<file path="config.mk">
export PLATFORM = asap7
export DESIGN_NAME = fpadd_operand_feeder
export DESIGN_NICKNAME = d
export VERILOG_FILES = /design/src/rtl/fpadd_operand_feeder.sv
export SDC_FILE = /design/constraint.sdc
export NUM_CORES = 1
export LEC_CHECK = 0
export BUFFER_PORTS_ARGS = -buffer_cell BUFx2_ASAP7_75t_R
export CORE_UTILIZATION = 58
export CORNER = TC
export CTS_CLUSTER_SIZE = 20
export DETAILED_ROUTE_END_ITERATION = 10
export GPL_TIMING_DRIVEN = 0
export PLACE_DENSITY = 0.87
export SLEW_MARGIN = 5
export SYNTH_ARGS = -nofsm -noshare
export SYNTH_HDL_FRONTEND = slang
export SYNTH_SLANG_ARGS = --single-unit
export TNS_END_PERCENT = 10
</file>
<file path="constraint.sdc">
# times in ps, capacitances in fF
create_clock -name clk -period 807 [get_ports clk]
set_clock_uncertainty 15 [all_clocks]
set_input_delay 121.05 -clock clk [delete_from_list [all_inputs] [get_ports clk]]
set_output_delay 121.05 -clock clk [all_outputs]
set_load 2 [all_outputs]
</file>
<file path="src/rtl/fpadd_operand_feeder.sv">
// Collects an A/B FP32 operand stream into pairs for an FP32 adder, conditioning
// NaN/Inf/subnormal/zero words on entry and counting handed-off pairs.
module fpadd_operand_feeder #(
  parameter int          FLUSH_SUB = 1,
  parameter int unsigned CNT_W     = 16
) (
  input  logic             clk,
  input  logic             reset,
  input  logic             flush,
  input  logic             in_valid,
  output logic             in_ready,
  input  logic [31:0]      in_data,
  output logic             out_valid,
  input  logic             out_ready,
  output logic [31:0]      op_a,
  output logic [31:0]      op_b,
  output logic [1:0]       out_exc,
  output logic [CNT_W-1:0] pair_cnt,
  output logic [CNT_W-1:0] exc_cnt
);

  typedef enum logic [1:0] {
    WAIT_A = 2'd0,
    WAIT_B = 2'd1,
    HOLD   = 2'd2
  } state_t;

  state_t      state, state_next;
  logic        load_a, load_b, handoff;
  logic [31:0] cond_word;
  logic [1:0]  cond_flag;

  // bit1: NaN/Inf replaced, bit0: subnormal flushed; signed zero collapses to +0
  always_comb begin
    cond_word = in_data;
    cond_flag = '0;
    if (in_data[30:23] == 8'hFF) begin
      cond_word = '0;
      cond_flag = 2'b10;
    end else if (in_data[30:23] == 8'h00) begin
      if (in_data[22:0] == 23'd0) begin
        cond_word = '0;
      end else if (FLUSH_SUB != 0) begin
        cond_word = '0;
        cond_flag = 2'b01;
      end
    end
  end

  always_ff @(posedge clk) begin
    if (reset) state <= WAIT_A;
    else       state <= state_next;
  end

  always_comb begin
    state_next = state;
    in_ready   = 1'b1;
    out_valid  = 1'b0;
    load_a     = 1'b0;
    load_b     = 1'b0;
    case (state)
      WAIT_A: begin
        if (in_valid) begin
          load_a     = 1'b1;
          state_next = WAIT_B;
        end
      end
      WAIT_B: begin
        // flush drops the held A and swallows any word offered alongside it
        if (flush) begin
          state_next = WAIT_A;
        end else if (in_valid) begin
          load_b     = 1'b1;
          state_next = HOLD;
        end
      end
      HOLD: begin
        in_ready  = out_ready;
        out_valid = 1'b1;
        if (out_ready) begin
          load_a     = in_valid;
          state_next = in_valid ? WAIT_B : WAIT_A;
        end
      end
      default: state_next = WAIT_A;
    endcase
  end

  assign handoff = out_valid && out_ready;

  always_ff @(posedge clk) begin
    if (reset) begin
      op_a     <= '0;
      op_b     <= '0;
      out_exc  <= '0;
      pair_cnt <= '0;
      exc_cnt  <= '0;
    end else begin
      if (load_a) begin
        op_a    <= cond_word;
        out_exc <= cond_flag;
      end
      if (load_b) begin
        op_b    <= cond_word;
        out_exc <= out_exc | cond_flag;
      end
      if (handoff) begin
        if (pair_cnt != '1) pair_cnt <= pair_cnt + CNT_W'(1);
        if ((out_exc != 2'b00) && (exc_cnt != '1)) exc_cnt <= exc_cnt + CNT_W'(1);
      end
    end
  end

endmodule
</file>
# [Yosys cells after proc, flatten, opt, wreduce, memory -nomap -nowiden]
# Cells that the tools add are included.
[word_totals] regBits=100 latchBits=0 ramBits=0 rom_bits=0 word_cells=47 n_memories=0
[classes] n_addsub=2 mul=0 n_div=0 magnitude_cmp=0 eq_ne=8 shifts=0 mux=20 bitwise_logic=1 reduce_logical=10
[op_table] cell="$mux W32" count=2
[op_table] cell="$add A16 B1 Y16 const B" count=2
[op_table] cell="$ne A16 B16 Y1 const B" count=2
[op_table] cell="$logic_not A23 Y1" count=1
[op_table] cell="$mux W2" count=7
[op_table] cell="$mux W1" count=9
[op_table] cell="$eq A8 B8 Y1 const B" count=1
[op_table] cell="$logic_not A8 Y1" count=1
[op_table] cell="$pmux W2 S3" count=1
[op_table] cell="$ne A2 B2 Y1 const B" count=2
[op_table] cell="$reduce_and A2 Y1" count=2
[op_table] cell="$reduce_bool A2 Y1" count=2
[op_table] cell="$ne A3 B3 Y1 const B" count=1
[op_table] cell="$reduce_and A3 Y1" count=1
[op_table] cell="$eq A2 B1 Y1 const B" count=1
[op_table] cell="$eq A2 B2 Y1 const B" count=1
[op_table] cell="$logic_and A1 B1 Y1" count=2
[op_table] cell="$logic_not A2 Y1" count=1
[op_table] cell="$or A2 B2 Y2" count=1
[op_table] cell="$pmux W1 S2" count=1

# [Logic depth before layout (Yosys ltp)]
# Gate-level depths: netlist (run 1).
[logic_depth] ltp_word=6 ltp_mapped=8 mapped_depth_nobuf=5

# [Worst setup path after synthesis (run 1)]
# Ideal clock, no wire load.
[synth_timing] path_kind="input to register" from="in in_data[27]" to="reg op_b[14]" setup_time_ps=5.4 arrival_ps=317.6 t_required_ps=786.6 path_slack_ps=469.0 cell_stages=6 path_buffers=1 path_cell_list="OR4x1 OR5x1 AND5x1 BUFx3 AO22x1 AND2x2"
[synth_via] elab_chain_cells=3 elab_cells_between_ends=4 cone_classes="eq/ne (1); mux (2); reduce/logical (1)"
[synth_lines] item="start: declaration" line="12" rtl="input logic [31:0] in_data,"
[synth_lines] item="$logic_not A8 Y1" line="40" rtl="end else if (in_data[30:23] == 8'h00) begin"
[synth_lines] item="$mux W32" line="40"
[synth_lines] item="$mux W32 *" line="37" rtl="if (in_data[30:23] == 8'hFF) begin"
[synth_lines] item="end signal: assignment" line="104" rtl="op_b <= cond_word;"
[synth_lines] item="end: declaration" line="16" rtl="output logic [31:0] op_b,"
# Every way passes the cells marked *; elsewhere a longest branch is shown, timed or not.
# A chain may end at the register's enable or synchronous reset.

# [Final worst setup path (run 1)]
[layout_timing] from="reg state[0]" to="out in_ready"
[layout_via] elab_chain_cells=2
[layout_lines] item="start: declaration" line="28" rtl="state_t state, state_next;"
[layout_lines] item="start signal: assignment" line="52" rtl="else state <= state_next;"
[layout_lines] item="$eq A2 B2 Y1" line="61" rtl="case (state)"
[layout_lines] item="$mux W1" line="61"
[layout_lines] item="end: declaration" line="11" rtl="output logic in_ready,"
# No other way between the ends.

==> impl_results.md, run 1 <==
* Run status: finished, final reports clean
* Hold depth at 1
* Synthesized cell area at approximately 66 um^2
* Reg2Reg Depth at 5
* WP data arrival at approximately 240 ps
* Synth Area per Inst at approximately 0.13 um^2
* Total CTS buffers at 9
* Vias at around 5000
* Yosys top cell area share at approximately 44%
* Register area share after synthesis at between 40% and 50%
* Worst skew pair latency at 68 ps
* Worst min path class: flop to flop
* GRT Overall Usage at 11.2%
* Worst Path Buf+Inv at 3
* Most common cell after layout, fill and taps aside: BUFx2
* Crit-path leading delay family: buffers and inverters
* Worst Setup Start Kind: flop
* Io pins at between 100 and 150
* Detailed Routing Iterations Pass 1 at 3
* Minimum clock period at 374 ps
* Leading area contributor after synthesis: DFFHQNx1
* Sinks on Clock Net at 100
* CP Depth at 4
* WS Path Type: flop to output port
* YS warnings at 1
* Crit. End Element: output port
* Max_slew headroom at a little under 80%
* Clk buf depth at 2
* Global-route wire length before repair at roughly 2300 um
* Critical Path, Cell by Cell: BUFx3 > INVx1 > OR3x1 > BUFx2
* Starting DRT DRC Count at ~130
* Net count after synthesis at roughly 550
* Cell row count at 39
* Height of the chip at around 13 um
* Clock Pin Slew Worst Setup and Hold Paths at 42 ps
* Final #Nets at approximately 700
* Final HPWL DP at around 1200 um
* Root buffer cell: BUFx2
* Hold_buf cts at 0
* Post-synth cell types at 27
* Number of synthesized register bits at 100
* Commonest non-fill, non-tap cells in the layout: BUFx2 (166), INVx1 (104), DFFHQNx1 (100)
* Final setup viols at 0
* Post-Route WL at 1460 um
* Grt ovf at 0
* Critical path peak fanout at 9
* Area growth, synth to finish at 20.4%
* Largest net degree at the start of global routing at 16
* Die Span X at around 13 um
* Max Freq at between 2 and 3 GHz
* Dominant cells by area after synthesis: DFFHQNx1 (44%), AO22x1 (9.6%), AND2x2 (9.0%)
* Vias/cell at ~7
* Total Power at 259 uW
* CTS tree: done
* ANT nets after route at 0
* Setup TNS at 0 ps
* Drt drc at 0
* Port Buffer Count at approximately 140
* Post-CTS setup buffers at 0
* Global placement routability congestion at between 0.5 and 0.6
* Slowest-stage cell, CP: DFFHQNx1
* Peak supply drop at approximately 0.0016 V
* Critical Path RT at approximately 670 ps
* RSZ-0062 raised after global routing: no
* Worst Max-Slew Pin Slew at roughly 70 ps
* Hold Vio Cnt, Final at 0
* Worst path max stage delay at roughly 57 ps
* Die area at roughly 160 um^2
* # Max-Cap Violations at 0
* Vias in the first global route at 4960
* Leak at around 0.074 uW
* Ratio of cells with drive above 1 in the final layout at roughly 43%
* PwrDens at approximately 3300 nW/um^2
* # diodes at 0
* CTS HTree Levels at 3
* WL per Instance at 1.96 um
* # resized after CTS at 0
* Slew Limit Fails at 0
* Starting Density at around 60%
* Core Area at approximately 110 um^2
* Final worst-path cycle share at around 46%
* Mapped Cells at 515
==> cell type report <==
| type | count | area [um^2] |
|---|---|---|
| clock buffers | 11 | 0.977 |
| flip-flops and latches | 100 | 29.2 |
| clock inverters | 3 | 0.262 |
| multi-input cells | 285 | 30.2 |
| plain buffers | 26 | 1.97 |
| repair buffers | 136 | 9.91 |
| fillers | 597 | 32.1 |
| well taps | 78 | 2.27 |
| inverters | 104 | 4.55 |
==> cell usage after synthesis <==
cell / number
INVx1: 104
DFFHQNx1: 100
AND2x2: 68
AO22x1: 48
OA211x2: 22
AO21x1: 21
BUFx2: 21
OR4x1: 17
NAND2x1: 14
NOR2x1: 13
AND3x1: 11
OR3x1: 9
OR5x1: 9
OA21x2: 8
AOI21x1: 7
XNOR2x2: 7
AND4x1: 5
BUFx3: 5
OR2x2: 5
OAI21x1: 4
AND5x1: 3
AOI211x1: 3
NOR3x1: 3
XNOR2x1: 3
AND2x4: 2
AO32x1: 2
OR2x4: 1
==> registers in the layout, summed over array words and instances (netlist names) <==
| signal | count |
|---|---|
| op_b | 32 |
| op_a | 32 |
| out_exc | 2 |
| exc_cnt | 16 |
| state | 2 |
| pair_cnt | 16 |
==> worst paths after layout <==
kind,start,endpoint,slack (ps)
worst max-delay path,state[0],in_ready,433
worst min-delay path,pair_cnt[15],pair_cnt[15],43
worst max register to register,pair_cnt[1],pair_cnt[14],483
worst min register to register,pair_cnt[15],pair_cnt[15],43
==> kinds of logic after synthesis <==
family	share of synthesized area, %
simple gates	22.8
compound gates	20.6
buf+inv	9.89
xor+xnor	2.50
flops	44.2
==> routing by layer <==
metal | vias to the layer above | routed length (um) | GRT usage (%)
M7 | - | 0 | 0
M5 | 0 | 69 | 4.28
M6 | 0 | 0 | 0
M4 | 93 | 150 | 3.31
M3 | 387 | 697 | 22.2
M1 | 2000 | - | -
M2 | 2654 | 540 | 24.9
==> per-stage QoR <==
stage / hold slack (ps) / setup WS (ps) / instances / util, % / instance area [um^2]
after global routing: 45.3 / 421 / 743 / 71.2 / 79.3
after floorplan: 39.6 / 469 / 515 / - / 65.9
after detailed placement: 43.8 / 424 / 729 / 70.1 / 78.1
final: 42.7 / 433 / 743 / 71.2 / 79.3
after CTS: 42.4 / 432 / 743 / 71.2 / 79.3
after global placement: 41.7 / 426 / 729 / 70.1 / 78.1
==> power breakdown <==
group | switching [uW] | total, uW | internal (uW) | leakage [uW]
clock | 47.0 | 67.6 | 20.7 | 0.00136
combinational | 19.5 | 37.6 | 18.1 | 0.0508
sequential | 1.68 | 154 | 152 | 0.0221
No activity file was read; power rests on OpenSTA's default activity.
==> inputs of run 2 (changes only) <==
- ABC_AREA: not set -> 1
- CORE_UTILIZATION: 58 -> 55
- PLACE_DENSITY: 0.87 -> 0.82
- clock period: 807 -> 360 ps (I/O delays scaled with it)
==> run 2 against run 1 <==
Combinational power grew to 2.6 times the previous value. First-iteration DRC count is 34% lower. Worst hold slack worse by 40 ps. Synthesized cell count is 17% higher. Global-route usage is 0.67 points lower. Via count is 8.6% higher. Largest cell class unchanged. Register-to-register slack worse by 430 ps. Core utilization is 4.3 points lower. Cell area is 14% higher. Highest routed layer unchanged. Critical path depth is 4 higher. Synthesized area is 14% higher.
==> impl_results.md, run 2 <==
* Run status: finished, final reports clean
* Global placement routability congestion at 0.543 (-7.2%)
* # Max-Cap Violations at 0 (unchanged)
* WP data arrival at 345 ps (+107 ps)
* R2r startpoint: pair_cnt[8]
* # resized after CTS at 0 (unchanged)
* Height of the chip at 13.7 um (+8.3%)
* Worst min path class: primary input to flop
* Net count after synthesis at 642 (+16%)
* Final instance area at 90.6 um^2 (+14%)
* Clk buf depth at 2 (unchanged)
* Post-Route WL at 1610 um (+10%)
* CTS HTree Levels at 3 (unchanged)
* Final HPWL DP at 1270 um (+9.9%)
* Worst Max-Slew Pin Slew at 74.0 ps (+3.19 ps)
* Worst skew pair latency at 66 ps (-2 ps)
* Yosys top cell area share at 38.7% (-5.6 points)
* Largest net degree at the start of global routing at 16 (unchanged)
* Cell row count at 43 (+10%)
* Vias/cell at 6.51 (-5.8%)
* Area growth, synth to finish at 20.2%
* Root buffer cell: BUFx4
* Synthesized cell area at 75.4 um^2 (+14%)
* Hold endpoint: op_b[28]
* CTS tree: done
* Hold Crit Start: in_data[28]
* RSZ-0062 raised after global routing: no
* Critical Path, Cell by Cell: NOR2x2 > NAND2x1 > NOR2x1 > INVx3 > NOR2x1 > NOR2x1 > OAI21x1 > AOI21x1
* Dominant cells by area after synthesis: DFFHQNx1 (39%), AOI21x1 (13%), AO21x1 (8.1%)
* Final setup viols at 0 (unchanged)
* Peak supply drop at 0.00294 V (+85%)
* Synth Area per Inst at 0.125 um^2 (-2.7%)
* M2 wire length at 579 um (+7.2%)
* Top Registers: op_a: 32 flops, op_b: 32 flops
* Final #Nets at 804 (+15%)
* Slowest-stage cell, CP: DFFHQNx1
* Most frequent cell after synthesis: INVx1
* Mapped Cells at 605 (+17%)
* M4 Wirelength at 157 um (+4.7%)
* Most common library cells after synthesis: INVx1 (114), DFFHQNx1 (100), AOI21x1 (86)
* YS warnings at 1 (unchanged)
* Number of synthesized register bits at 100 (unchanged)
* ANT nets after route at 0 (unchanged)
* Port Buffer Count at 136 (unchanged)
* Max Freq at about 3.3 GHz
* Hold_buf cts at 1 (+1)
* Grt ovf at 0 (unchanged)
* Max_slew headroom at 76.9% (-1.0 points)
* Cell Area, Placed at 87.8 um^2 (+12%)
* Reg2Reg Depth at 8 (+3)
* FF-to-FF End: pair_cnt[10]
* PwrDens at 7050 nW/um^2 (+120%)
* Vias in the first global route at 5470 (+10%)
* # diodes at 0 (unchanged)
* Worst Setup Start Kind: flop
* Drt drc at 0 (unchanged)
* Hold depth at 3 (+2)
* WS Path Type: flop to flop
* Setup TNS at 0 ps (unchanged)
* Leading area contributor after synthesis: DFFHQNx1
* Register area share after synthesis at 38.7% (-5.6 points)
* Most frequent CP cell: NOR2x1
* Hold Vio Cnt, Final at 0 (unchanged)
* Crit. End Element: flop
* Total CTS buffers at 9 (unchanged)
* Final worst-path cycle share at 85.3%
* Critical path peak fanout at 5 (-4)
* Post-synth cell types at 27 (unchanged)
* FF-to-FF setup slack at 53 ps (-430 ps)
* Minimum clock period at 307 ps
* Post-CTS setup buffers at 0 (unchanged)
* Top_reg_cell synth: DFFHQNx1
* Global-route wire length before repair at 2590 um (+11%)
* Commonest non-fill, non-tap cells in the layout: BUFx2 (177), INVx1 (114), DFFHQNx1 (100)
* Highest metal used: M5
* GRT Overall Usage at 10.5% (-0.67 points)
* Detailed Routing Iterations Pass 1 at 3 (unchanged)
* Slew Limit Fails at 0 (unchanged)
* Die area at 188 um^2 (+17%)
* Most common cell after layout, fill and taps aside: BUFx2
* Clock Pin Slew Worst Setup and Hold Paths at 28 ps (-14 ps)
* WL per Instance at 1.88 um (-4.3%)
* Vias at 5576 (+8.6%)
* DR WL M3 at 805 um (+15%)
* Starting Density at 55.7% (-3.5 points)
* Leak at 0.0780 uW (+5.1%)
* Core Area at 135 um^2 (+22%)
* Total Power at 639 uW (+150%)
* Post-synth ARST share at 0% (unchanged)
* Sinks on Clock Net at 100 (unchanged)
* Worst path max stage delay at 80 ps (+23 ps)
* Starting DRT DRC Count at 84 (-34%)
* Ratio of cells with drive above 1 in the final layout at 30.9% (-13 points)
* Die Span X at 13.7 um (+8.3%)
* Io pins at 137 (unchanged)
* Critical Path RT at 397 ps (-274 ps)
run 2: cell types whose count changed in the layout (fill, tap and decap cells not counted), moves of 28 or more:
cell	previous run	this run
AO21x1	21	70
AOI21x1	7	86
AO22x1	48	0
NAND3x1	0	31
NOR2x1	13	41
NAND2x1	14	43
AND2x2	68	14
run 2: worst max-delay path by stage:
stage | slack (ps) | startpoint | end | cells past startpoint
floorplan | 70 | exc_cnt[0] | exc_cnt[6] | 7
global placement | 53 | exc_cnt[0] | exc_cnt[6] | 7
detailed placement | 50 | exc_cnt[0] | exc_cnt[6] | 7
CTS | 53 | exc_cnt[0] | exc_cnt[6] | 7
global route | 40 | exc_cnt[0] | exc_cnt[6] | 7
finish | 53 | pair_cnt[8] | pair_cnt[10] | 8
run 2: final cells by class:
cell class,count,area [um^2]
Tap cell,86,2.51
Sequential cell,100,29.2
Clock buffer,13,1.52
Inverter,115,5.06
Clock inverter,2,0.190
Buffer,32,2.43
Fill cell,711,44.8
Multi-Input combinational cell,358,38.7
Timing Repair Buffer,151,11.0
run 2: kinds of logic after synthesis:
family	share of synthesized area, %
AO/OA/AOI/OAI	25.6
flip-flops	38.7
buffers and inverters	9.94
AND/OR/NAND/NOR	25.0
XOR/XNOR	0.851
run 2: power breakdown:
group / total [uW] / switching [uW] / internal, uW
registers: 351 / 7.51 / 343
logic: 99.0 / 57.1 / 41.8
clock network: 189 / 109 / 79.4
total: 639 / 174 / 465
run 2: critical path: cells and delay by family (launching register included):
kind / cells / cell delay [ps]
AO/OA/AOI/OAI: 2 / 30
flip-flops: 1 / 80
buffers and inverters: 1 / 21
AND/OR/NAND/NOR: 5 / 145
run 2: metrics by stage:
step	worst slack (ps)	hold slack, ps	utilization, %	instances
3_5_place_dp	50.2	43.6	64.8	827
4_1_cts	52.9	0.208	66.1	843
2_1_floorplan	70.3	40.6	-	605
5_1_grt	40.4	0.0741	66.9	857
3_3_place_gp	53.0	42.3	64.8	827
6_report	52.8	2.60	66.9	857
run 2: metal layers:
metal	up-vias	track usage, %
M1	2247	-
M2	2923	21.9
M3	326	21.5
M4	80	4.43
M5	0	3.30
M6	0	0
M7	-	0
==> inputs of run 3 (changes only) <==
- CORE_ASPECT_RATIO: not set -> 1.4
- GPL_ROUTABILITY_DRIVEN: not set -> 0
- clock period: 360 -> 320 ps (I/O delays scaled with it)
==> run 3 against run 2 <==
Power increased by 19%. Core utilization increased by 1.7 points. Sequential share of layout area decreased by 0.77 points. Critical path type unchanged. Highest routed layer unchanged.
==> impl_results.md, run 3 (synthesis results as in run 2) <==
* Run status: finished, final reports clean
* Clock power frac at 33.2% (+3.6 points)
* Post-Route WL at 1630 um (+1.6%)
* Ratio of cells with drive above 1 in the final layout at 32.4% (+1.5 points)
* Max Freq at 3.25 GHz (about the same)
* WP data arrival at 349 ps (+4 ps)
* Slowest-stage cell, CP: DFFHQNx1
* Peak supply drop at 0.00378 V (+29%)
* Starting DRT DRC Count at 66 (-21%)
* Die area at 189 um^2 (+0.37%)
* Drt drc at 0 (unchanged)
* Top Registers: op_a: 32 flops, op_b: 32 flops
* Largest net degree at the start of global routing at 16 (unchanged)
* Grt ovf at 0 (unchanged)
* Worst skew pair latency at 67 ps (about the same)
* Final instance area at 92.8 um^2 (+2.4%)
* Critical Path, Cell by Cell: NOR2x2 > NAND2x2 > NOR2x2 > NAND3x2 > NAND2x2 > OR2x2 > AOI21x1
* Commonest non-fill, non-tap cells in the layout: BUFx2 (193), INVx1 (114), DFFHQNx1 (100)
* Cell Area, Placed at 88.3 um^2 (+0.53%)
* # diodes at 0 (unchanged)
* Setup TNS at 0 ps (unchanged)
* Area growth, synth to finish at 23.1%
* # resized after CTS at 0 (unchanged)
* Cell row count at 51 (+19%)
* Worst path max stage delay at 81 ps (about the same)
* Sinks on Clock Net at 100 (unchanged)
* Slew Limit Fails at 0 (unchanged)
* ANT nets after route at 0 (unchanged)
* Final worst-path cycle share at 96.1% (+11 points)
* Vias/cell at 6.38 (-1.9%)
* Sequential Power Share at 51.7% (-3.2 points)
* Detailed Routing Iterations Pass 1 at 4 (+1)
* # Max-Cap Violations at 0 (unchanged)
* Fillers at 691 (-2.8%)
* Port Buffer Count at 136 (unchanged)
* Clk buf depth at 2 (unchanged)
* Global-route wire length before repair at 2610 um (+0.62%)
* Most common cell after layout, fill and taps aside: BUFx2
* CTS tree: done
* Critical Path RT at 362 ps (-36 ps)
* M4 Wirelength at 160 um (+1.9%)
* Worst min path class: primary input to flop
* CTS HTree Levels at 3 (unchanged)
* Total CTS buffers at 9 (unchanged)
* Layout Cells excl Fill at 890 (+3.9%)
* Core Area at 135 um^2 (about the same)
* Final setup viols at 0 (unchanged)
* Vias at 5679 (+1.8%)
* Crit. End Element: flop
* Clock Pin Slew Worst Setup and Hold Paths at 29 ps (about the same)
* GRT Overall Usage at 10.7% (+0.25 points)
* Minimum clock period at 307 ps (+0.156 ps)
* Cell total after placement at 843 (+1.9%)
* Io pins at 137 (unchanged)
* PwrDens at 8220 nW/um^2 (+17%)
* Worst Max-Slew Pin Slew at 74.6 ps (+0.601 ps)
* Vias in the first global route at 5582 (+2.0%)
* Final #Nets at 821 (+2.1%)
* Leak at 0.0801 uW (+2.6%)
* M2 wire length at 527 um (-9.0%)
* Final HPWL DP at 1300 um (+2.7%)
* Height of the chip at 15.9 um (+16%)
* WS Path Type: flop to flop
* Die Span X at 11.9 um (-13%)
* Max_slew headroom at 76.7% (-0.19 points)
* Net Sw Power at 196 uW (+13%)
* RSZ-0062 raised after global routing: no
* Internal at 567 uW (+22%)
* WL per Instance at 1.83 um (-2.2%)
* DR WL M3 at 880 um (+9.3%)
* Starting Density at 55.7% (about the same)
* Critical path peak fanout at 8 (+3)
* Worst Setup Start Kind: flop
* Combinational Power Share at 15.1% (-0.4 points)
* Hold Vio Cnt, Final at 0 (unchanged)
* Net Sw Frac at 25.7% (-1.6 points)
* Root buffer cell: BUFx4
-- run 3: cell types whose count changed in the layout (fill, tap and decap cells not counted) --
cell	change
BUFx10	-2
BUFx2	+16
BUFx24	+2
BUFx4f	+2
INVx6	-1
-- run 3: timing repair --
| action | CTS | global route |
|---|---|---|
| hold endpoints to repair | 60 | 0 |
| hold buffers | 32 | 0 |
| setup buffers | 0 | 0 |
| setup endpoints to repair | 0 | 0 |
-- run 3: final timing paths --
path         slack, ps         end       start  depth (start not counted)
max                 13  exc_cnt[6]  exc_cnt[0]                          7
max reg2reg         13  exc_cnt[6]  exc_cnt[0]                          7
min                 12    state[0]    in_valid                          4
min reg2reg         42  exc_cnt[9]  exc_cnt[9]                          1
-- run 3: metal layers --
layer	share of wire [%]	global-route usage, %
M7	0	0
M6	0	0
M2	32	20.7
M3	54	24.3
M5	3.9	3.02
M4	9.8	3.76
-- run 3: cell type report --
class / instances / area, um^2 / area share, %
plain buffers: 32 / 2.43 / 2.62
clock buffers: 14 / 2.14 / 2.31
clock inverters: 1 / 0.0729 / 0.0785
inverters: 115 / 5.06 / 5.45
multi-input cells: 358 / 38.7 / 41.7
flip-flops and latches: 100 / 29.2 / 31.4
well taps: 102 / 2.97 / 3.20
repair buffers: 168 / 12.2 / 13.2
-- run 3: power groups by stage --
| stage | clock [uW] | sequential [uW] | combinational, uW |
|---|---|---|---|
| floorplan | 0 | 409 | 72.2 |
| global placement | 0 | 410 | 107 |
| detailed placement | 0 | 411 | 108 |
| CTS | 253 | 395 | 115 |
| global route | 265 | 395 | 120 |
| finish | 253 | 395 | 115 |
-- run 3: critical path, delay by kind of cell (launching register included) --
kind / cells / cell delay [ps]
DFF: 1 / 81
and+or+nand+nor: 6 / 188
AOI/OAI and AO/OA: 1 / 12
-- run 3: per-stage QoR --
step                worst slack (ps)  util, %  total power, uW  hold WS, ps
floorplan                       30.3        -              481         40.6
global placement                14.7     65.2              517         42.1
detailed placement              9.31     65.2              519         43.4
CTS                             12.7     68.6              763         10.9
global route                   0.888     68.6              780         10.7
finish                          12.6     68.6              763         12.0
